This design was run with a modified .lib file in place of the original IHP SG13G2 PDK's. Gate delays, capacitances and power were changed (see the excerpt below), so these are not the results of the original IHP SG13G2. The PDK's .lef, .gds and wire RC files are unchanged.

File: src/rtl/weight_load_scheduler.sv
// ---------------------------------------------------------------------------
// weight_load_scheduler
//
// Purpose:
//   Queues weight-tile load descriptors from the layer controller, issues them
//   one at a time to the weight buffer loader through its one-cycle conf
//   interface, and ping-pongs the loads between two weight-buffer banks.
//   A filled bank is flagged ready for the PE array and stays ready until the
//   PE array releases it. Banks are filled strictly alternately 0,1,0,1,...
//
// Optional feature (macro WEIGHT_LOAD_SCHED_TIMEOUT_EN):
//   Defined   - watchdog counter in WAIT_START/WAIT_DONE; when it reaches
//               TIMEOUT_CYCLES the load is abandoned, err[2] is set and the
//               FSM returns to IDLE without committing a bank.
//   Undefined - no watchdog, err[2] is constant 0, waits are unbounded.
//
// Ports:
//   clk, rst            clock, synchronous active-high reset
//   desc_valid/ready    descriptor handshake (ready = queue not full)
//   desc_ddr_addr       DDR start address of the tile
//   desc_weight_num     number of weights in the tile
//   ld_conf             one-cycle load start pulse to the loader
//   ld_ddr_st_addr      loader DDR start address
//   ld_weight_num       loader weight count
//   ld_weight_ddr_byte  loader DDR byte length (weights*9*X_PE*X_MESH)
//   ld_wb_st_addr       loader weight-buffer start address (bank base)
//   ld_idle             loader idle flag
//   bank_ready[1:0]     bank b holds a valid tile
//   bank0/1_weight_num  weight count held in each bank
//   bank_release[1:0]   one-cycle pulse, PE array finished with bank b
//   busy                FSM active or descriptors pending
//   err[2:0]            sticky: [0] illegal release, [1] zero-length
//                       descriptor, [2] watchdog timeout
// ---------------------------------------------------------------------------
module weight_load_scheduler #(
    parameter int DDR_ADDR_LEN   = 32,
    parameter int ADDR_LEN       = 16,
    parameter int SINGLE_LEN     = 24,
    parameter int X_PE           = 16,
    parameter int X_MESH         = 16,
    parameter int DESC_DEPTH     = 4,
    parameter int BANK_WORDS     = 1024,
    parameter int TIMEOUT_CYCLES = 65535
) (
    input  logic                    clk,
    input  logic                    rst,
    input  logic                    desc_valid,
    output logic                    desc_ready,
    input  logic [DDR_ADDR_LEN-1:0] desc_ddr_addr,
    input  logic [SINGLE_LEN-1:0]   desc_weight_num,
    output logic                    ld_conf,
    output logic [DDR_ADDR_LEN-1:0] ld_ddr_st_addr,
    output logic [SINGLE_LEN-1:0]   ld_weight_num,
    output logic [SINGLE_LEN-1:0]   ld_weight_ddr_byte,
    output logic [ADDR_LEN-1:0]     ld_wb_st_addr,
    input  logic                    ld_idle,
    output logic [1:0]              bank_ready,
    output logic [SINGLE_LEN-1:0]   bank0_weight_num,
    output logic [SINGLE_LEN-1:0]   bank1_weight_num,
    input  logic [1:0]              bank_release,
    output logic                    busy,
    output logic [2:0]              err
);

    localparam int PTR_W = $clog2(DESC_DEPTH);
    localparam logic [PTR_W:0]        DEPTH_CNT  = (PTR_W+1)'(DESC_DEPTH);
    localparam logic [ADDR_LEN-1:0]   BANK1_BASE = ADDR_LEN'(BANK_WORDS);
    localparam logic [SINGLE_LEN+31:0] BYTE_SCALE = (SINGLE_LEN+32)'(9 * X_PE * X_MESH);

    typedef enum logic [2:0] {
        IDLE,
        ISSUE,
        WAIT_START,
        WAIT_DONE,
        COMMIT
    } state_t;

    state_t                  state;
    logic                    wr_bank;

    logic [DDR_ADDR_LEN-1:0] q_addr [DESC_DEPTH];
    logic [SINGLE_LEN-1:0]   q_num  [DESC_DEPTH];
    logic [PTR_W-1:0]        wr_ptr;
    logic [PTR_W-1:0]        rd_ptr;
    logic [PTR_W:0]          count;
    logic [PTR_W:0]          count_next;

    logic                    push;
    logic                    pop;
    logic                    q_empty;
    logic                    head_zero;
    logic [DDR_ADDR_LEN-1:0] head_addr;
    logic [SINGLE_LEN-1:0]   head_num;
    logic [1:0]              commit_set;
    logic                    illegal_rel;

`ifdef WEIGHT_LOAD_SCHED_TIMEOUT_EN
    localparam int TMO_W = $clog2(TIMEOUT_CYCLES + 1);
    logic [TMO_W-1:0] tmo_cnt;
    logic             tmo_hit;
    // Counter value is the number of cycles already spent in the wait state,
    // so the hit fires on the TIMEOUT_CYCLES-th cycle.
    assign tmo_hit = (tmo_cnt == TMO_W'(TIMEOUT_CYCLES - 1));
`else
    logic unused_tmo;
    assign unused_tmo = (TIMEOUT_CYCLES > 0);
`endif

    // DDR byte length of a tile; the product is formed wide and truncated.
    function automatic logic [SINGLE_LEN-1:0] byte_len(input logic [SINGLE_LEN-1:0] n);
        logic [SINGLE_LEN+31:0] p;
        p = {32'd0, n} * BYTE_SCALE;
        return p[SINGLE_LEN-1:0];
    endfunction

    always_comb begin
        head_addr   = q_addr[rd_ptr];
        head_num    = q_num[rd_ptr];
        q_empty     = (count == '0);
        head_zero   = (head_num == '0);
        push        = desc_valid && desc_ready;
        // Zero-length heads are discarded from IDLE; normal heads leave in ISSUE.
        pop         = ((state == IDLE) && !q_empty && head_zero) || (state == ISSUE);
        count_next  = count + {{PTR_W{1'b0}}, push} - {{PTR_W{1'b0}}, pop};
        commit_set  = 2'b00;
        if (state == COMMIT) begin
            commit_set = wr_bank ? 2'b10 : 2'b01;
        end
        illegal_rel = |(bank_release & ~bank_ready);
    end

    assign busy = (state != IDLE) || !q_empty;

    // Descriptor storage: data only, no reset needed.
    always_ff @(posedge clk) begin
        if (push) begin
            q_addr[wr_ptr] <= desc_ddr_addr;
            q_num[wr_ptr]  <= desc_weight_num;
        end
    end

    // Control: queue pointers, FSM, bank bookkeeping, registered outputs.
    always_ff @(posedge clk) begin
        if (rst) begin
            state              <= IDLE;
            wr_bank            <= 1'b0;
            wr_ptr             <= '0;
            rd_ptr             <= '0;
            count              <= '0;
            desc_ready         <= 1'b1;
            ld_conf            <= 1'b0;
            ld_ddr_st_addr     <= '0;
            ld_weight_num      <= '0;
            ld_weight_ddr_byte <= '0;
            ld_wb_st_addr      <= '0;
            bank_ready         <= 2'b00;
            bank0_weight_num   <= '0;
            bank1_weight_num   <= '0;
            err                <= 3'b000;
`ifdef WEIGHT_LOAD_SCHED_TIMEOUT_EN
            tmo_cnt            <= '0;
`endif
        end else begin
            ld_conf    <= 1'b0;
            count      <= count_next;
            desc_ready <= (count_next != DEPTH_CNT);
            if (push) begin
                wr_ptr <= wr_ptr + PTR_W'(1);
            end
            if (pop) begin
                rd_ptr <= rd_ptr + PTR_W'(1);
            end

            // A release only clears a bank that is ready; COMMIT only targets a
            // not-ready bank, so the two never touch the same bit legally.
            bank_ready <= (bank_ready & ~bank_release) | commit_set;
            if (illegal_rel) begin
                err[0] <= 1'b1;
            end

            case (state)
                IDLE: begin
                    if (!q_empty) begin
                        if (head_zero) begin
                            err[1] <= 1'b1;
                        end else if (!bank_ready[wr_bank]) begin
                            state <= ISSUE;
                        end
                    end
                end
                ISSUE: begin
                    ld_conf            <= 1'b1;
                    ld_ddr_st_addr     <= head_addr;
                    ld_weight_num      <= head_num;
                    ld_weight_ddr_byte <= byte_len(head_num);
                    ld_wb_st_addr      <= wr_bank ? BANK1_BASE : '0;
                    state              <= WAIT_START;
`ifdef WEIGHT_LOAD_SCHED_TIMEOUT_EN
                    tmo_cnt            <= '0;
`endif
                end
                WAIT_START: begin
                    if (!ld_idle) begin
                        state <= WAIT_DONE;
`ifdef WEIGHT_LOAD_SCHED_TIMEOUT_EN
                        tmo_cnt <= '0;
                    end else if (tmo_hit) begin
                        err[2] <= 1'b1;
                        state  <= IDLE;
                    end else begin
                        tmo_cnt <= tmo_cnt + TMO_W'(1);
`endif
                    end
                end
                WAIT_DONE: begin
                    if (ld_idle) begin
                        state <= COMMIT;
`ifdef WEIGHT_LOAD_SCHED_TIMEOUT_EN
                    end else if (tmo_hit) begin
                        err[2] <= 1'b1;
                        state  <= IDLE;
                    end else begin
                        tmo_cnt <= tmo_cnt + TMO_W'(1);
`endif
                    end
                end
                COMMIT: begin
                    if (wr_bank) begin
                        bank1_weight_num <= ld_weight_num;
                    end else begin
                        bank0_weight_num <= ld_weight_num;
                    end
                    wr_bank <= ~wr_bank;
                    state   <= IDLE;
                end
                default: state <= IDLE;
            endcase
        end
    end

endmodule

File: config.mk
export PLATFORM = ihp-sg13g2
export DESIGN_NAME = weight_load_scheduler
export DESIGN_NICKNAME = d
export VERILOG_FILES = /design/src/rtl/weight_load_scheduler.sv
export SDC_FILE = /design/constraint.sdc
export NUM_CORES = 1
export LEC_CHECK = 0
export BUFFER_PORTS_ARGS = -buffer_cell sg13g2_buf_1
export CORE_MARGIN = 25
export CORE_UTILIZATION = 42
export DETAILED_ROUTE_END_ITERATION = 10
export GPL_TIMING_DRIVEN = 0
export LIB_FILES = /design/modified/sg13g2_stdcell_typ_1p20V_25C.lib
export PLACE_DENSITY_LB_ADDON = 0.25
export SLEW_MARGIN = 0
export SYNTH_ARGS = -nofsm -noshare
export SYNTH_HDL_FRONTEND = slang
export SYNTH_SLANG_ARGS = --single-unit
File: constraint.sdc
create_clock -name clk -period 2.65 [get_ports clk]
set_input_delay 0.53 -clock clk [delete_from_list [all_inputs] [get_ports clk]]
set_output_delay 0.53 -clock clk [all_outputs]
set_load 0.01 [all_outputs]
File: ihp-sg13g2_excerpts/config.mk
# From ihp-sg13g2/config.mk (excerpt)
# The design's config.mk overrides what is set with ?=.
export DONT_USE_CELLS += \
sg13g2_lgcp_1 \
sg13g2_sighold \
sg13g2_slgcp_1 \
sg13g2_dfrbp_2
export CORE_MARGIN ?= 17.5
export PLACE_DENSITY ?= 0.65
export MIN_ROUTING_LAYER    ?= Metal2
export MAX_ROUTING_LAYER    ?= Metal5
File: ihp-sg13g2_excerpts/tech.lef
# From ihp-sg13g2/lef/sg13g2_tech.lef (excerpt)
LAYER Metal1
  TYPE ROUTING ;
  DIRECTION HORIZONTAL ;
  PITCH 0.42 ;
  WIDTH 0.16 ;
END Metal1
LAYER Metal2
  TYPE ROUTING ;
  DIRECTION VERTICAL ;
  PITCH 0.48 ;
  WIDTH 0.20 ;
END Metal2
LAYER Metal3
  TYPE ROUTING ;
  DIRECTION HORIZONTAL ;
  PITCH 0.42 ;
  WIDTH 0.20 ;
END Metal3
LAYER Metal4
  TYPE ROUTING ;
  DIRECTION VERTICAL ;
  PITCH 0.48 ;
  WIDTH 0.20 ;
END Metal4
LAYER Metal5
  TYPE ROUTING ;
  DIRECTION HORIZONTAL ;
  PITCH 0.42 ;
  WIDTH 0.20 ;
END Metal5
# From ihp-sg13g2/lef/sg13g2_stdcell.lef (excerpt)
SITE CoreSite
  CLASS CORE ;
  SIZE 0.48 BY 3.78 ;
END CoreSite
File: ihp-sg13g2_excerpts/setRC.tcl
# From ihp-sg13g2/setRC.tcl (excerpt)
# kohm/um and pF/um, for estimates until the routed wires are extracted.
set_layer_rc -layer Metal2 -resistance 2.53519E-03 -capacitance 1.69121E-04
set_layer_rc -layer Metal3 -resistance 1.54329E-03 -capacitance 1.82832E-04
set_layer_rc -layer Metal4 -resistance 6.31424E-04 -capacitance 1.66454E-04
set_layer_rc -layer Metal5 -resistance 6.84051E-04 -capacitance 8.57431E-05
set_wire_rc -signal -resistance 2.07259E-03 -capacitance 1.73072E-04
set_wire_rc -clock -resistance 2.48603E-03 -capacitance 1.44812E-04
File: ihp-sg13g2_excerpts/modified/cells.lib
/* Modified .lib (not the original IHP SG13G2 values) */
/* An excerpt, not the whole library; the values are the modified ones that the flow read. Cells:
   for some kinds of gate, the type with the most instances after synthesis of run 1. It also covers
   part of the worst setup path after layout of run 1. Delay tables are given for some arcs of that
   path, cut to the rows and columns near its slews and loads. Of an arc's conditions, only those
   that set its delay on the path are kept. Further tables are examples, with their first few index
   points only. Everything else is left out. */
/* /design/modified/sg13g2_stdcell_typ_1p20V_25C.lib (modified) */
library (sg13g2_stdcell_typ_1p20V_25C) {
  delay_model : table_lookup;
  capacitive_load_unit (1,pf);
  leakage_power_unit : "1pW";
  time_unit : "1ns";
  voltage_unit : "1V";
  nom_voltage : 1.2;
  power_lut_template (POWER_7x7ds1) {
    variable_1 : input_transition_time;
    variable_2 : total_output_net_capacitance;
  }
  lu_table_template (TIMING_DELAY_7x7ds1) {
    variable_1 : input_net_transition;
    variable_2 : total_output_net_capacitance;
  }
  power_lut_template (passive_POWER_7x1ds1) {
    variable_1 : input_transition_time;
  }
  cell (sg13g2_a21oi_1) {
    area : 9.072;
    cell_leakage_power : 160.268;
    pin (Y) {
      direction : "output";
      function : "!((A1*A2)+B1)";
      timing () {
        related_pin : "A2";
        timing_sense : negative_unate;
        timing_type : combinational;
        cell_rise (TIMING_DELAY_7x7ds1) {
          index_1 ("0.0186, 0.0966, 0.174");
          index_2 ("0.001, 0.0234");
          values ( \
            "0.0703302, 0.238657", \
            "0.106399, 0.281135", \
            "0.128174, 0.316769" \
          );
        }
      }
    }
    pin (A1) {
      direction : "input";
      capacitance : 0.00262211;
      rise_capacitance : 0.00259775;
      fall_capacitance : 0.00264647;
    }
    pin (A2) {
      direction : "input";
      capacitance : 0.00265306;
      rise_capacitance : 0.00269336;
      fall_capacitance : 0.00261275;
    }
    pin (B1) {
      direction : "input";
      capacitance : 0.00250411;
      rise_capacitance : 0.00256546;
      fall_capacitance : 0.00244278;
    }
  }
  cell (sg13g2_and2_1) {
    area : 9.072;
    cell_leakage_power : 312.375;
    pin (X) {
      direction : "output";
      function : "(A*B)";
      timing () {
        related_pin : "A";
        timing_sense : positive_unate;
        timing_type : combinational;
        cell_fall (TIMING_DELAY_7x7ds1) {
          index_1 ("0.0966, 0.174, 0.3294");
          index_2 ("0.001, 0.0234, 0.039");
          values ( \
            "0.138504, 0.226763, 0.280764", \
            "0.170714, 0.261441, 0.31576", \
            "0.215854, 0.312217, 0.366502" \
          );
        }
      }
    }
    pin (A) {
      direction : "input";
      capacitance : 0.00226288;
      rise_capacitance : 0.00226449;
      fall_capacitance : 0.00226126;
    }
    pin (B) {
      direction : "input";
      capacitance : 0.00225715;
      rise_capacitance : 0.00230465;
      fall_capacitance : 0.00220964;
    }
  }
  cell (sg13g2_buf_1) {
    area : 7.2576;
    cell_leakage_power : 156.65;
    pin (X) {
      direction : "output";
      function : "A";
    }
    pin (A) {
      direction : "input";
      capacitance : 0.00183335;
      rise_capacitance : 0.00185711;
      fall_capacitance : 0.00180958;
    }
  }
  cell (sg13g2_buf_4) {
    area : 14.5152;
    pin (X) {
      direction : "output";
      function : "A";
      timing () {
        related_pin : "A";
        timing_sense : positive_unate;
        timing_type : combinational;
        cell_rise (TIMING_DELAY_7x7ds1) {
          index_1 ("0.0186, 0.0966");
          index_2 ("0.001, 0.0936, 0.156");
          values ( \
            "0.0666109, 0.137684, 0.179064", \
            "0.105808, 0.177993, 0.219158" \
          );
        }
      }
    }
    pin (A) {
      direction : "input";
      capacitance : 0.00299874;
      rise_capacitance : 0.00312595;
      fall_capacitance : 0.00287154;
    }
  }
  cell (sg13g2_dfrbpq_1) {
    area : 48.9888;
    cell_leakage_power : 1092.5;
    pin (Q) {
      direction : "output";
      function : "IQ";
      timing () {
        related_pin : "CLK";
        timing_sense : non_unate;
        timing_type : rising_edge;
        cell_rise (TIMING_DELAY_7x7ds1) {
          index_1 ("0.0186, 0.0966");
          index_2 ("0.001, 0.0234");
          values ( \
            "0.209458, 0.296885", \
            "0.259803, 0.348001" \
          );
        }
      }
    }
    pin (CLK) {
      direction : "input";
      capacitance : 0.00232653;
      rise_capacitance : 0.00249425;
      fall_capacitance : 0.00213085;
      internal_power () {
        rise_power (passive_POWER_7x1ds1) {
          index_1 ("0.0186, 0.0966");
          values ( \
            "0.0132562, 0.0127926" \
          );
        }
      }
    }
    pin (D) {
      direction : "input";
      capacitance : 0.00119248;
      rise_capacitance : 0.00118401;
      fall_capacitance : 0.00120096;
    }
    pin (RESET_B) {
      direction : "input";
      capacitance : 0.00427279;
      rise_capacitance : 0.00428114;
      fall_capacitance : 0.00426584;
    }
    ff (IQ,IQN) {
      clear : "RESET_B'";
      clocked_on : "CLK";
      next_state : "D";
    }
  }
  cell (sg13g2_inv_1) {
    area : 5.4432;
    cell_leakage_power : 167.589;
    pin (Y) {
      direction : "output";
      function : "!(A)";
      timing () {
        related_pin : "A";
        timing_sense : negative_unate;
        timing_type : combinational;
        cell_rise (TIMING_DELAY_7x7ds1) {
          index_1 ("0.0186, 0.0966, 0.174");
          index_2 ("0.001, 0.0234, 0.039");
          values ( \
            "0.0211816, 0.0874438, 0.131981", \
            "0.0410284, 0.1312, 0.177512", \
            "0.0509431, 0.165861, 0.217574" \
          );
        }
      }
    }
    pin (A) {
      direction : "input";
      capacitance : 0.00212191;
      rise_capacitance : 0.00216021;
      fall_capacitance : 0.00208363;
    }
  }
  cell (sg13g2_mux2_1) {
    area : 18.144;
    cell_leakage_power : 625.701;
    pin (X) {
      direction : "output";
      function : "(!S*A0)+(S*A1)";
      internal_power () {
        related_pin : "S";
        rise_power (POWER_7x7ds1) {
          index_1 ("0.0186, 0.0966");
          index_2 ("0.001, 0.0234");
          values ( \
            "0.0108014, 0.0112543", \
            "0.0106927, 0.0111226" \
          );
        }
      }
    }
    pin (A0) {
      direction : "input";
      capacitance : 0.00180736;
      rise_capacitance : 0.00183496;
      fall_capacitance : 0.00177975;
    }
    pin (A1) {
      direction : "input";
      capacitance : 0.001875;
      rise_capacitance : 0.00190249;
      fall_capacitance : 0.00184751;
    }
    pin (S) {
      direction : "input";
      capacitance : 0.0032827;
      rise_capacitance : 0.00331278;
      fall_capacitance : 0.00325262;
    }
  }
  cell (sg13g2_mux4_1) {
    area : 38.1024;
    pin (X) {
      direction : "output";
      function : "(A0*(!S0*!S1))+(A1*(S0*!S1))+(A2*(!S0*S1))+(A3*(S0*S1))";
      timing () {
        related_pin : "S0";
        timing_sense : negative_unate;
        timing_type : combinational;
        when : "(A2 * !A3 * S1)";
        cell_fall (TIMING_DELAY_7x7ds1) {
          index_1 ("0.0186, 0.0966");
          index_2 ("0.001, 0.0234, 0.039");
          values ( \
            "0.183145, 0.259232, 0.297045", \
            "0.220362, 0.296317, 0.334231" \
          );
        }
      }
    }
    pin (A0) {
      direction : "input";
      capacitance : 0.00180856;
      rise_capacitance : 0.00183682;
      fall_capacitance : 0.0017803;
    }
    pin (A1) {
      direction : "input";
      capacitance : 0.00179383;
      rise_capacitance : 0.00182036;
      fall_capacitance : 0.00176731;
    }
    pin (A2) {
      direction : "input";
      capacitance : 0.00180768;
      rise_capacitance : 0.00183482;
      fall_capacitance : 0.00178055;
    }
    pin (A3) {
      direction : "input";
      capacitance : 0.00184783;
      rise_capacitance : 0.0018742;
      fall_capacitance : 0.00182144;
    }
    pin (S0) {
      direction : "input";
      capacitance : 0.00536171;
      rise_capacitance : 0.00638993;
      fall_capacitance : 0.00433348;
    }
    pin (S1) {
      direction : "input";
      capacitance : 0.00326173;
      rise_capacitance : 0.00329765;
      fall_capacitance : 0.00322582;
    }
  }
  cell (sg13g2_nand2_1) {
    area : 7.2576;
    cell_leakage_power : 159.241;
    pin (Y) {
      direction : "output";
      function : "!(A*B)";
      internal_power () {
        related_pin : "B";
        rise_power (POWER_7x7ds1) {
          index_1 ("0.0186, 0.0966, 0.174");
          index_2 ("0.001, 0.0234");
          values ( \
            "0.00320331, 0.00344559", \
            "0.00295279, 0.00322205", \
            "0.00314384, 0.00312078" \
          );
        }
      }
    }
    pin (A) {
      direction : "input";
      capacitance : 0.0024819;
      rise_capacitance : 0.00251777;
      fall_capacitance : 0.00244603;
    }
    pin (B) {
      direction : "input";
      capacitance : 0.00256118;
      rise_capacitance : 0.00266259;
      fall_capacitance : 0.00245977;
    }
  }
  cell (sg13g2_nand3_1) {
    area : 9.072;
    pin (Y) {
      direction : "output";
      function : "!(A*B*C)";
      timing () {
        related_pin : "B";
        timing_sense : negative_unate;
        timing_type : combinational;
        cell_fall (TIMING_DELAY_7x7ds1) {
          index_1 ("0.0186, 0.0966, 0.174");
          index_2 ("0.001, 0.0234");
          values ( \
            "0.0773065, 0.273532", \
            "0.114986, 0.323444", \
            "0.139834, 0.369186" \
          );
        }
      }
    }
    pin (A) {
      direction : "input";
      capacitance : 0.0024766;
      rise_capacitance : 0.00250754;
      fall_capacitance : 0.00244567;
    }
    pin (B) {
      direction : "input";
      capacitance : 0.00258816;
      rise_capacitance : 0.00267882;
      fall_capacitance : 0.0024975;
    }
    pin (C) {
      direction : "input";
      capacitance : 0.00256209;
      rise_capacitance : 0.00266621;
      fall_capacitance : 0.00245796;
    }
  }
  cell (sg13g2_nor2_1) {
    area : 7.2576;
    cell_leakage_power : 145.116;
    pin (Y) {
      direction : "output";
      function : "!(A+B)";
    }
    pin (A) {
      direction : "input";
      capacitance : 0.00246295;
      rise_capacitance : 0.00243987;
      fall_capacitance : 0.00248604;
    }
    pin (B) {
      direction : "input";
      capacitance : 0.00236444;
      rise_capacitance : 0.00242414;
      fall_capacitance : 0.00230473;
    }
  }
  cell (sg13g2_nor2b_2) {
    area : 12.7008;
    pin (Y) {
      direction : "output";
      function : "!(A+!B_N)";
      timing () {
        related_pin : "B_N";
        timing_sense : positive_unate;
        timing_type : combinational;
        cell_rise (TIMING_DELAY_7x7ds1) {
          index_1 ("0.0966, 0.174");
          index_2 ("0.001, 0.0468");
          values ( \
            "0.110755, 0.239521", \
            "0.134739, 0.264258" \
          );
        }
      }
    }
    pin (A) {
      direction : "input";
      capacitance : 0.00459404;
      rise_capacitance : 0.00472066;
      fall_capacitance : 0.00446742;
    }
    pin (B_N) {
      direction : "input";
      capacitance : 0.00217118;
      rise_capacitance : 0.00220727;
      fall_capacitance : 0.0021351;
    }
  }
  cell (sg13g2_o21ai_1) {
    area : 9.072;
    cell_leakage_power : 195.026;
    pin (Y) {
      direction : "output";
      function : "!((A1+A2)*B1)";
      timing () {
        related_pin : "A1";
        timing_sense : negative_unate;
        timing_type : combinational;
        cell_rise (TIMING_DELAY_7x7ds1) {
          index_1 ("0.0186, 0.0966, 0.174");
          index_2 ("0.001, 0.0234, 0.039");
          values ( \
            "0.0614942, 0.205737, 0.304505", \
            "0.0877204, 0.235549, 0.334578", \
            "0.104773, 0.261064, 0.360455" \
          );
        }
      }
    }
    pin (A1) {
      direction : "input";
      capacitance : 0.00296696;
      rise_capacitance : 0.00304848;
      fall_capacitance : 0.00288545;
    }
    pin (A2) {
      direction : "input";
      capacitance : 0.00293973;
      rise_capacitance : 0.00310424;
      fall_capacitance : 0.00277522;
    }
    pin (B1) {
      direction : "input";
      capacitance : 0.00282447;
      rise_capacitance : 0.00290367;
      fall_capacitance : 0.00274528;
    }
  }
  cell (sg13g2_or2_1) {
    area : 9.072;
    cell_leakage_power : 257.365;
    pin (X) {
      direction : "output";
      function : "(A+B)";
      timing () {
        related_pin : "A";
        timing_sense : positive_unate;
        timing_type : combinational;
        cell_rise (TIMING_DELAY_7x7ds1) {
          index_1 ("0.0186, 0.0966");
          index_2 ("0.001, 0.0234, 0.039");
          values ( \
            "0.0501664, 0.108883, 0.147539", \
            "0.0832421, 0.142425, 0.181127" \
          );
        }
      }
    }
    pin (A) {
      direction : "input";
      capacitance : 0.00165406;
      rise_capacitance : 0.00164773;
      fall_capacitance : 0.00166039;
    }
    pin (B) {
      direction : "input";
      capacitance : 0.00153907;
      rise_capacitance : 0.0015738;
      fall_capacitance : 0.00150433;
    }
  }
  cell (sg13g2_tiehi) {
    area : 7.2576;
    cell_leakage_power : 121.358;
    pin (L_HI) {
      direction : "output";
      function : "1";
    }
  }
  cell (sg13g2_xnor2_1) {
    area : 14.5152;
    cell_leakage_power : 414.854;
    pin (Y) {
      direction : "output";
      function : "!(A^B)";
    }
    pin (A) {
      direction : "input";
      capacitance : 0.00404769;
      rise_capacitance : 0.00407159;
      fall_capacitance : 0.00402379;
    }
    pin (B) {
      direction : "input";
      capacitance : 0.00366358;
      rise_capacitance : 0.00367892;
      fall_capacitance : 0.00364825;
    }
  }
  cell (sg13g2_xor2_1) {
    area : 14.5152;
    pin (X) {
      direction : "output";
      function : "(A^B)";
      timing () {
        related_pin : "B";
        timing_sense : positive_unate;
        timing_type : combinational;
        when : "!A";
        cell_rise (TIMING_DELAY_7x7ds1) {
          index_1 ("0.0186, 0.0966");
          index_2 ("0.001, 0.0234");
          values ( \
            "0.0958193, 0.260284", \
            "0.135905, 0.30315" \
          );
        }
      }
    }
    pin (A) {
      direction : "input";
      capacitance : 0.00413659;
      rise_capacitance : 0.00418583;
      fall_capacitance : 0.00408735;
    }
    pin (B) {
      direction : "input";
      capacitance : 0.00369764;
      rise_capacitance : 0.00375607;
      fall_capacitance : 0.0036392;
    }
  }
}
Results with the modified .lib:
== Cells and area after synthesis of run 1, for the excerpt's cell types ==
{| class="wikitable"
|+ Cells by type
! cell !! number !! total area (µm²)
|-
| dfrbpq_1 || 361 || 17685.0
|-
| nand2_1 || 234 || 1698.3
|-
| mux2_1 || 224 || 4064.3
|-
| a21oi_1 || 124 || 1124.9
|-
| buf_1 || 117 || 849.1
|-
| mux4_1 || 56 || 2133.7
|-
| nor2_1 || 32 || 232.2
|-
| xnor2_1 || 22 || 319.3
|-
| o21ai_1 || 18 || 163.3
|-
| nand3_1 || 16 || 145.2
|-
| inv_1 || 13 || 70.8
|-
| and2_1 || 8 || 72.6
|-
| xor2_1 || 7 || 101.6
|-
| buf_4 || 6 || 87.1
|-
| or2_1 || 5 || 45.4
|-
| tiehi || 1 || 7.3
|-
| types not in the excerpt (16) || 59 || 689.4
|-
| total || 1303 || 29489.4
|}

== Worst setup path after layout of run 1, arc by arc ==
Extracted parasitics: loads include the wires, and delays are computed at the effective capacitance, not at the whole load.

* Path type: register to register
* Clock arrival at the launching flip-flop: 0.2954 ns

{| class="wikitable"
|+ Arc by arc
! cell !! arc !! edges !! input wire delay (ns) !! slew at the input (ns) !! load capacitance (pF) !! arc delay (ns)
|-
| dfrbpq_1 || CLK->Q || rise->rise || 0.0000 || 0.0243 || 0.0154 || 0.2691
|-
| buf_16 || A->X || rise->rise || 0.0001 || 0.0946 || 0.0695 || 0.0991
|-
| buf_16 || A->X || rise->rise || 0.0028 || 0.0314 || 0.0285 || 0.0635
|-
| buf_4 || A->X || rise->rise || 0.0000 || 0.0202 || 0.0728 || 0.1209
|-
| buf_4 || A->X || rise->rise || 0.0021 || 0.0817 || 0.0395 || 0.1278
|-
| buf_8 || A->X || rise->rise || 0.0003 || 0.0524 || 0.0765 || 0.0952
|-
| mux4_1 || S0->X || rise->fall || 0.0001 || 0.0474 || 0.0264 || 0.2798
|-
| nor4_2 || A->Y || fall->rise || 0.0010 || 0.1005 || 0.0073 || 0.1667
|-
| nand3_1 || B->Y || rise->fall || 0.0001 || 0.1185 || 0.0150 || 0.2559
|-
| nor3_2 || B->Y || fall->rise || 0.0005 || 0.2165 || 0.0083 || 0.1380
|-
| nor2b_2 || B_N->Y || rise->rise || 0.0001 || 0.1013 || 0.0167 || 0.1562
|-
| nor2_2 || B->Y || rise->fall || 0.0003 || 0.0875 || 0.0258 || 0.0814
|-
| and2_1 || A->X || fall->fall || 0.0004 || 0.1015 || 0.0123 || 0.1849
|-
| a21oi_1 || A2->Y || fall->rise || 0.0001 || 0.0744 || 0.0047 || 0.1248
|-
| xor2_1 || B->X || rise->rise || 0.0000 || 0.0874 || 0.0034 || 0.1493
|-
| nor2_1 || B->Y || rise->fall || 0.0000 || 0.0765 || 0.0019 || 0.0384
|}

* Arrival: 2.6545 ns
* Required time: 2.7763 ns
* Path slack: 0.1218 ns

Results with the modified .lib:
==> results.json, run 1 <==
{
  "cts_max_level": 3,
  "syn_to_final_growth_pct": 24.8,
  "grtUsageTotal_pct": 8.13,
  "min_from": "q_num[1][6]$_DFFE_PP_",
  "first_pass_iters": 7,
  "placementRows": 69,
  "routed_wl_um": 61800,
  "cts.sinks": 361,
  "via_per_inst": 5.50,
  "cap_violations": 0,
  "finalMaxSlewViolations": 0,
  "whs_ns": 0.371,
  "die_y_um": 315,
  "max_freq_mhz": 396,
  "io_buffer_count": 188,
  "cts_made_buffers": 55,
  "critPathMaxFanout": 8,
  "synth_comb_area_leader": "multiplexers",
  "final_util_pct": 53.4,
  "synth_compound_area_share_pct": 4.73,
  "dr.first_iter.drc_count": 451,
  "p_switching_mw": 3.72,
  "p_int_mw": 18.4,
  "layout_common_cells": "buf_1 (388), dfrbpq_1 (361), tiehi (361)",
  "synth_area_um2": 29500,
  "instances_no_fill": 2022,
  "n_antenna_cell": 0,
  "clk_latency_ns": 0.30,
  "seq_area_frac_synth_pct": 60.0,
  "metal3RoutedLength_um": 29200,
  "core_um2": 69000,
  "synth_warnings": 1,
  "period_share_pct": 95.4,
  "status": "finished clean",
  "grt_max_degree": 9,
  "maxSlewHeadroom_pct": 86.1,
  "final_cell_area_um2": 36800,
  "metal2_length_um": 31200,
  "io-pin-count": 214,
  "tap_cells": 0,
  "place_inst": 1947,
  "hp-class": "flip-flop to flip-flop",
  "power_density_nw_per_um2": 601,
  "drcViolationCount": 0,
  "combPwrFrac_pct": 20.7,
  "clkPwrFrac_pct": 23.2,
  "arrival_ns": 2.65,
  "swShare_pct": 16.8,
  "antenna_found_initial": 0,
  "seqPwrFrac_pct": 56.1,
  "vias": 11100,
  "crit_type": "flip-flop to flip-flop",
  "clkTransAtPathRegs_ns": 0.02,
  "placed_area_um2": 34200,
  "ctsLongestPathBuffers": 3,
  "crit_path_end_kind": "flip-flop",
  "place_worst_setup_slack_ns": -0.509,
  "synth_xor_area_share_pct": 1.43,
  "cts_tree": "built",
  "finalHoldViolations": 0,
  "grt_pass1_vias": 12200,
  "start_util_pct": 42.7,
  "drv_fanout": 0,
  "cts_root_buf": "buf_8",
  "skew_ns": 0.0126,
  "die_w_um": 315,
  "setup_viol": 0,
  "wl_per_cell_um": 30.6,
  "ys_ff_latch": 361,
  "max-vdd-ir-drop_uv": 8670,
  "gr-total-overflow": 0,
  "worstPathRequired_ns": 2.78,
  "synthSimpleGateAreaFrac_pct": 8.96,
  "muxShareOfSynthArea_pct": 21.0,
  "synth_cell_types": 32,
  "p_leak_nw": 4600,
  "ant_nets": 0,
  "drive_above_1_share_pct": 4.25,
  "dpl.hpwl_um": 49500,
  "nets": 2082,
  "gp_congestion": 0.568,
  "dr_wl_metal4_um": 1370,
  "grt_first_pass_wirelength_um": 92000,
  "worst_pin_slew_ns": 0.350,
  "final_common_cell": "buf_1",
  "period_minus_slack_ns": 2.53,
  "avgSynthCellArea_um2": 22.6,
  "setup_ws_ns": 0.122,
  "start_kind": "flip-flop",
  "syn_inst": 1303,
  "die-area_um2": 99200,
  "top_layer": "Metal4"
}
[stage by stage]
step	TNS [ns]	power (mW)
3_3_place_gp	0	16.7
2_1_floorplan	0	15.6
3_5_place_dp	-3.11	17.0
6_report	0	22.1
4_1_cts	0	22.2
5_1_grt	-0.0562	23.0
[registers in the layout, indices dropped and copies added, names as in the netlist, named ones only]
signal / cells
count: 3
q_addr: 128
bank_ready: 2
wr_ptr: 2
ld_conf: 1
bank1_weight_num: 24
bank0_weight_num: 24
q_num: 96
state: 3
ld_weight_num: 24
ld_wb_st_addr: 1
ld_ddr_st_addr: 32
ld_weight_ddr_byte: 13
wr_bank: 1
err: 2
rd_ptr: 2
desc_ready: 1
[power groups by stage]
stage          registers (mW)  logic [mW]  clock network [mW]
3_5_place_dp             12.5        4.50                   0
3_3_place_gp             12.4        4.31                   0
4_1_cts                  12.4        4.56                5.17
2_1_floorplan            12.3        3.33                   0
6_report                 12.4        4.58                5.14
5_1_grt                  12.6        5.01                5.37
[kinds of logic after synthesis]
logic type | count (synthesis)
flip-flops | 361
AND/OR/NAND/NOR | 339
multiplexers | 280
AO/OA/AOI/OAI | 150
buffers and inverters | 142
XOR/XNOR | 29
other | 2
[final timing paths]
path	slack (ns)	endpoint	depth (start not counted)
worst min-delay path	0.37	q_num[1][6]$_DFFE_PP_	1
worst max-delay path	0.12	count[1]$_SDFF_PP0_	15
worst max register to register	0.12	count[1]$_SDFF_PP0_	15
worst min register to register	0.37	q_num[1][6]$_DFFE_PP_	1
[synth_stat cells]
library cell	number	area (um2)
or2_1	5	45.4
nor2_1	32	232
xnor2_1	22	319
and3_1	7	88.9
nor2_2	1	10.9
mux4_1	56	2130
a21o_1	4	50.8
nand4_1	2	21.8
a21oi_2	1	14.5
nand3_1	16	145
nor2b_1	1	9.07
tielo	1	7.26
inv_1	13	70.8
nand2_1	234	1700
nand2b_2	1	14.5
and2_1	8	72.6
buf_4	6	87.1
dfrbpq_1	361	17700
tiehi	1	7.26
a221oi_1	2	29.0
a21oi_1	124	1120
buf_1	117	849
buf_2	4	36.3
xor2_1	7	102
nand2_2	1	10.9
o21ai_1	18	163
nand2b_1	6	54.4
a22oi_1	1	10.8
nor3_1	18	163
buf_16	2	90.7
mux2_1	224	4060
nor4_1	7	76.2
[worst max-delay path, cell delays in order, from the launching register on]
cell,delay (ns)
dfrbpq_1,0.27
buf_16,0.10
buf_16,0.06
buf_4,0.12
buf_4,0.13
buf_8,0.10
mux4_1,0.28
nor4_2,0.17
nand3_1,0.26
nor3_2,0.14
nor2b_2,0.16
nor2_2,0.08
and2_1,0.18
a21oi_1,0.12
xor2_1,0.15
nor2_1,0.04
[layer usage]
layer / track usage [%] / vias to the layer above
Metal1: - / 5900
Metal2: 19.1 / 5101
Metal3: 13.8 / 123
Metal4: 0.177 / 0
Metal5: 0 / -
[layout make-up]
| type | count | area (um2) |
|---|---|---|
| Buffer | 129 | 1070 |
| Clock buffer | 58 | 2430 |
| Clock inverter | 1 | 5.44 |
| Fill cell | 3715 | 32200 |
| Inverter | 13 | 70.8 |
| Multi-Input combinational cell | 798 | 10700 |
| Sequential cell | 361 | 17700 |
| Tie cell | 385 | 2790 |
| Timing Repair Buffer | 277 | 2040 |
[what timing repair did]
item / 4_1_cts / 5_1_grt
hold buffers: 0 / 0
setup buffers: 2 / 14
pin swaps: 4 / 6
resized for setup: 11 / 5
setup endpoints to repair: 12 / 9
Note: power is estimated with default switching activity, not from simulation.
==> inputs of run 2 (changes only) <==
--- a/config.mk
+++ b/config.mk
@@ -7,11 +7,12 @@
 export LEC_CHECK = 0
 export BUFFER_PORTS_ARGS = -buffer_cell sg13g2_buf_1
 export CORE_MARGIN = 25
-export CORE_UTILIZATION = 42
+export CORE_UTILIZATION = 55
 export DETAILED_ROUTE_END_ITERATION = 10
 export GPL_TIMING_DRIVEN = 0
 export LIB_FILES = /design/modified/sg13g2_stdcell_typ_1p20V_25C.lib
 export PLACE_DENSITY_LB_ADDON = 0.25
+export SETUP_SLACK_MARGIN = 0.05
 export SLEW_MARGIN = 0
 export SYNTH_ARGS = -nofsm -noshare
 export SYNTH_HDL_FRONTEND = slang
Results with the modified .lib:
==> run 2 against run 1 <==
Effect of this change:
- non-clock buffer count fell by 10
- setup slack gained 0.071 ns
- global-route usage increased by 1.5 points
- clock skew is 0.0050 ns lower
- die area down 20%
- final cell count shrank 0.49%
- count of clock-buffer cells in the layout is the same
- critical path depth decreased by 1
==> results.json, run 2 (synthesis gave the netlist of run 1 again) <==
{
  "instances_no_fill": 2012,
  "power_density_nw_per_um2": 601,
  "cts_made_buffers": 55,
  "min_from": "q_addr[3][17]$_DFFE_PP_",
  "routed_wl_um": 59600,
  "via_per_inst": 5.53,
  "p_total_mw": 22.1,
  "ant_nets": 0,
  "dr.first_iter.drc_count": 469,
  "cts.sinks": 361,
  "setup_ws_ns": 0.193,
  "r2r_cells": 14,
  "syn_to_final_growth_pct": 24.5,
  "largest-register": "q_addr",
  "first_pass_iters": 4,
  "max_freq_mhz": 407,
  "hp-class": "flip-flop to flip-flop",
  "finalHoldViolations": 0,
  "reg2reg_to": "desc_ready$_SDFF_PP1_",
  "drive_above_1_share_pct": 4.13,
  "tap_cells": 0,
  "max-vdd-ir-drop_uv": 9390,
  "drv_fanout": 0,
  "cap_violations": 0,
  "place_inst": 1947,
  "cts_root_buf": "buf_8",
  "cts_tree": "built",
  "core_um2": 52400,
  "io_buffer_count": 188,
  "final_common_cell": "buf_1",
  "gp_congestion": 0.555,
  "crit_type": "flip-flop to flip-flop",
  "clk_latency_ns": 0.28,
  "placementRows": 60,
  "start_kind": "flip-flop",
  "io-pin-count": 214,
  "period_minus_slack_ns": 2.46,
  "p_leak_nw": 2500,
  "place_worst_setup_slack_ns": -0.393,
  "rrSetupSlack_ns": 0.19,
  "largest_reg_flops": 128,
  "n_antenna_cell": 0,
  "die-area_um2": 79300,
  "gr-total-overflow": 0,
  "critPathMaxFanout": 8,
  "wl_per_cell_um": 29.6,
  "grt_pass1_vias": 12000,
  "crit_path_end_kind": "flip-flop",
  "skew_ns": 0.00766,
  "whs_path_depth": 1,
  "nets": 2072,
  "dpl.hpwl_um": 47600,
  "cts_max_level": 3,
  "start_util_pct": 56.3,
  "clkTransAtPathRegs_ns": 0.02,
  "ctsHoldBuffers": 0,
  "grtUsageTotal_pct": 9.68,
  "die_w_um": 282,
  "status": "finished clean",
  "finalMaxSlewViolations": 0,
  "setup_viol": 0,
  "worstPathRequired_ns": 2.76,
  "final_util_pct": 70.1,
  "holdPathEnd": "q_addr[3][17]$_DFFE_PP_",
  "layout_common_cells": "buf_1 (379), tiehi (361), dfrbpq_1 (360)",
  "arrival_ns": 2.57,
  "worst_pin_slew_ns": 0.339,
  "reg_top3": "q_addr: 128 flops, q_num: 96 flops, ld_ddr_st_addr: 32 flops",
  "drcViolationCount": 0,
  "ctsLongestPathBuffers": 3,
  "antenna_found_initial": 0,
  "die_y_um": 282,
  "vias": 11100,
  "period_share_pct": 92.7,
  "maxSlewHeadroom_pct": 86.5,
  "grt_max_degree": 9,
  "grt_first_pass_wirelength_um": 90000,
  "rsz0062_at_grt": "yes",
  "finalSetupTns_ns": 0
}
run 2: worst max-delay path, stage by stage, from the launching register on:
cell      delay, ns
dfrbpq_2       0.26
buf_16         0.08
buf_16         0.06
buf_4          0.13
buf_4          0.13
buf_8          0.09
mux4_1         0.24
nor4_1         0.13
nand3_1        0.25
nor3_2         0.16
nor2b_2        0.15
nor2_2         0.08
xnor2_1        0.18
nand3_1        0.15
a21o_1         0.19
run 2: worst max-delay path by stage:
stage	to	slack, ns	cells past startpoint
4_1_cts	desc_ready$_SDFF_PP1_	0.06	14
2_1_floorplan	desc_ready$_SDFF_PP1_	0.63	12
3_5_place_dp	desc_ready$_SDFF_PP1_	-0.39	14
3_3_place_gp	desc_ready$_SDFF_PP1_	0.12	12
6_report	desc_ready$_SDFF_PP1_	0.19	14
5_1_grt	desc_ready$_SDFF_PP1_	0.02	14
run 2: per-layer routing:
metal / share of wire (%) / global-route usage [%] / up-vias / wire [um]
Metal2: 53 / 23.5 / 5083 / 31400
Metal5: 0 / 0 / - / 0
Metal3: 46 / 15.9 / 169 / 27100
Metal4: 1.7 / 0 / 0 / 1040
Metal1: - / - / 5879 / -
run 2: timing repair:
action                                 in CTS  in global routing
pin swaps                                   3                  5
setup endpoints to repair                  10                  6
endpoints found under the hold margin       0                  0
setup buffers                               1                  5
gates resized for setup                     8                  7
run 2: metrics by stage:
step                area [um2]  hold WS (ns)
detailed placement       34200         0.366
global placement         33600         0.358
floorplan                32300         0.352
global route             36700         0.381
CTS                      36600         0.376
finish                   36700         0.373
run 2: area by class of cell:
type,instances,area [um2]
inverter,13,70.8
fill,2289,15700
sequential,361,17700
tie,385,2790
clock inverter,1,5.44
clock buffer,58,2430
buffer,129,1070
multi-input combinational,798,10700
timing repair buffer,267,1980
run 2: report_power, final:
group / internal [mW] / switching [mW] / total (mW)
clock: 3.74 / 1.35 / 5.10
combinational: 2.76 / 1.79 / 4.55
sequential: 11.9 / 0.543 / 12.4
total: 18.4 / 3.69 / 22.1
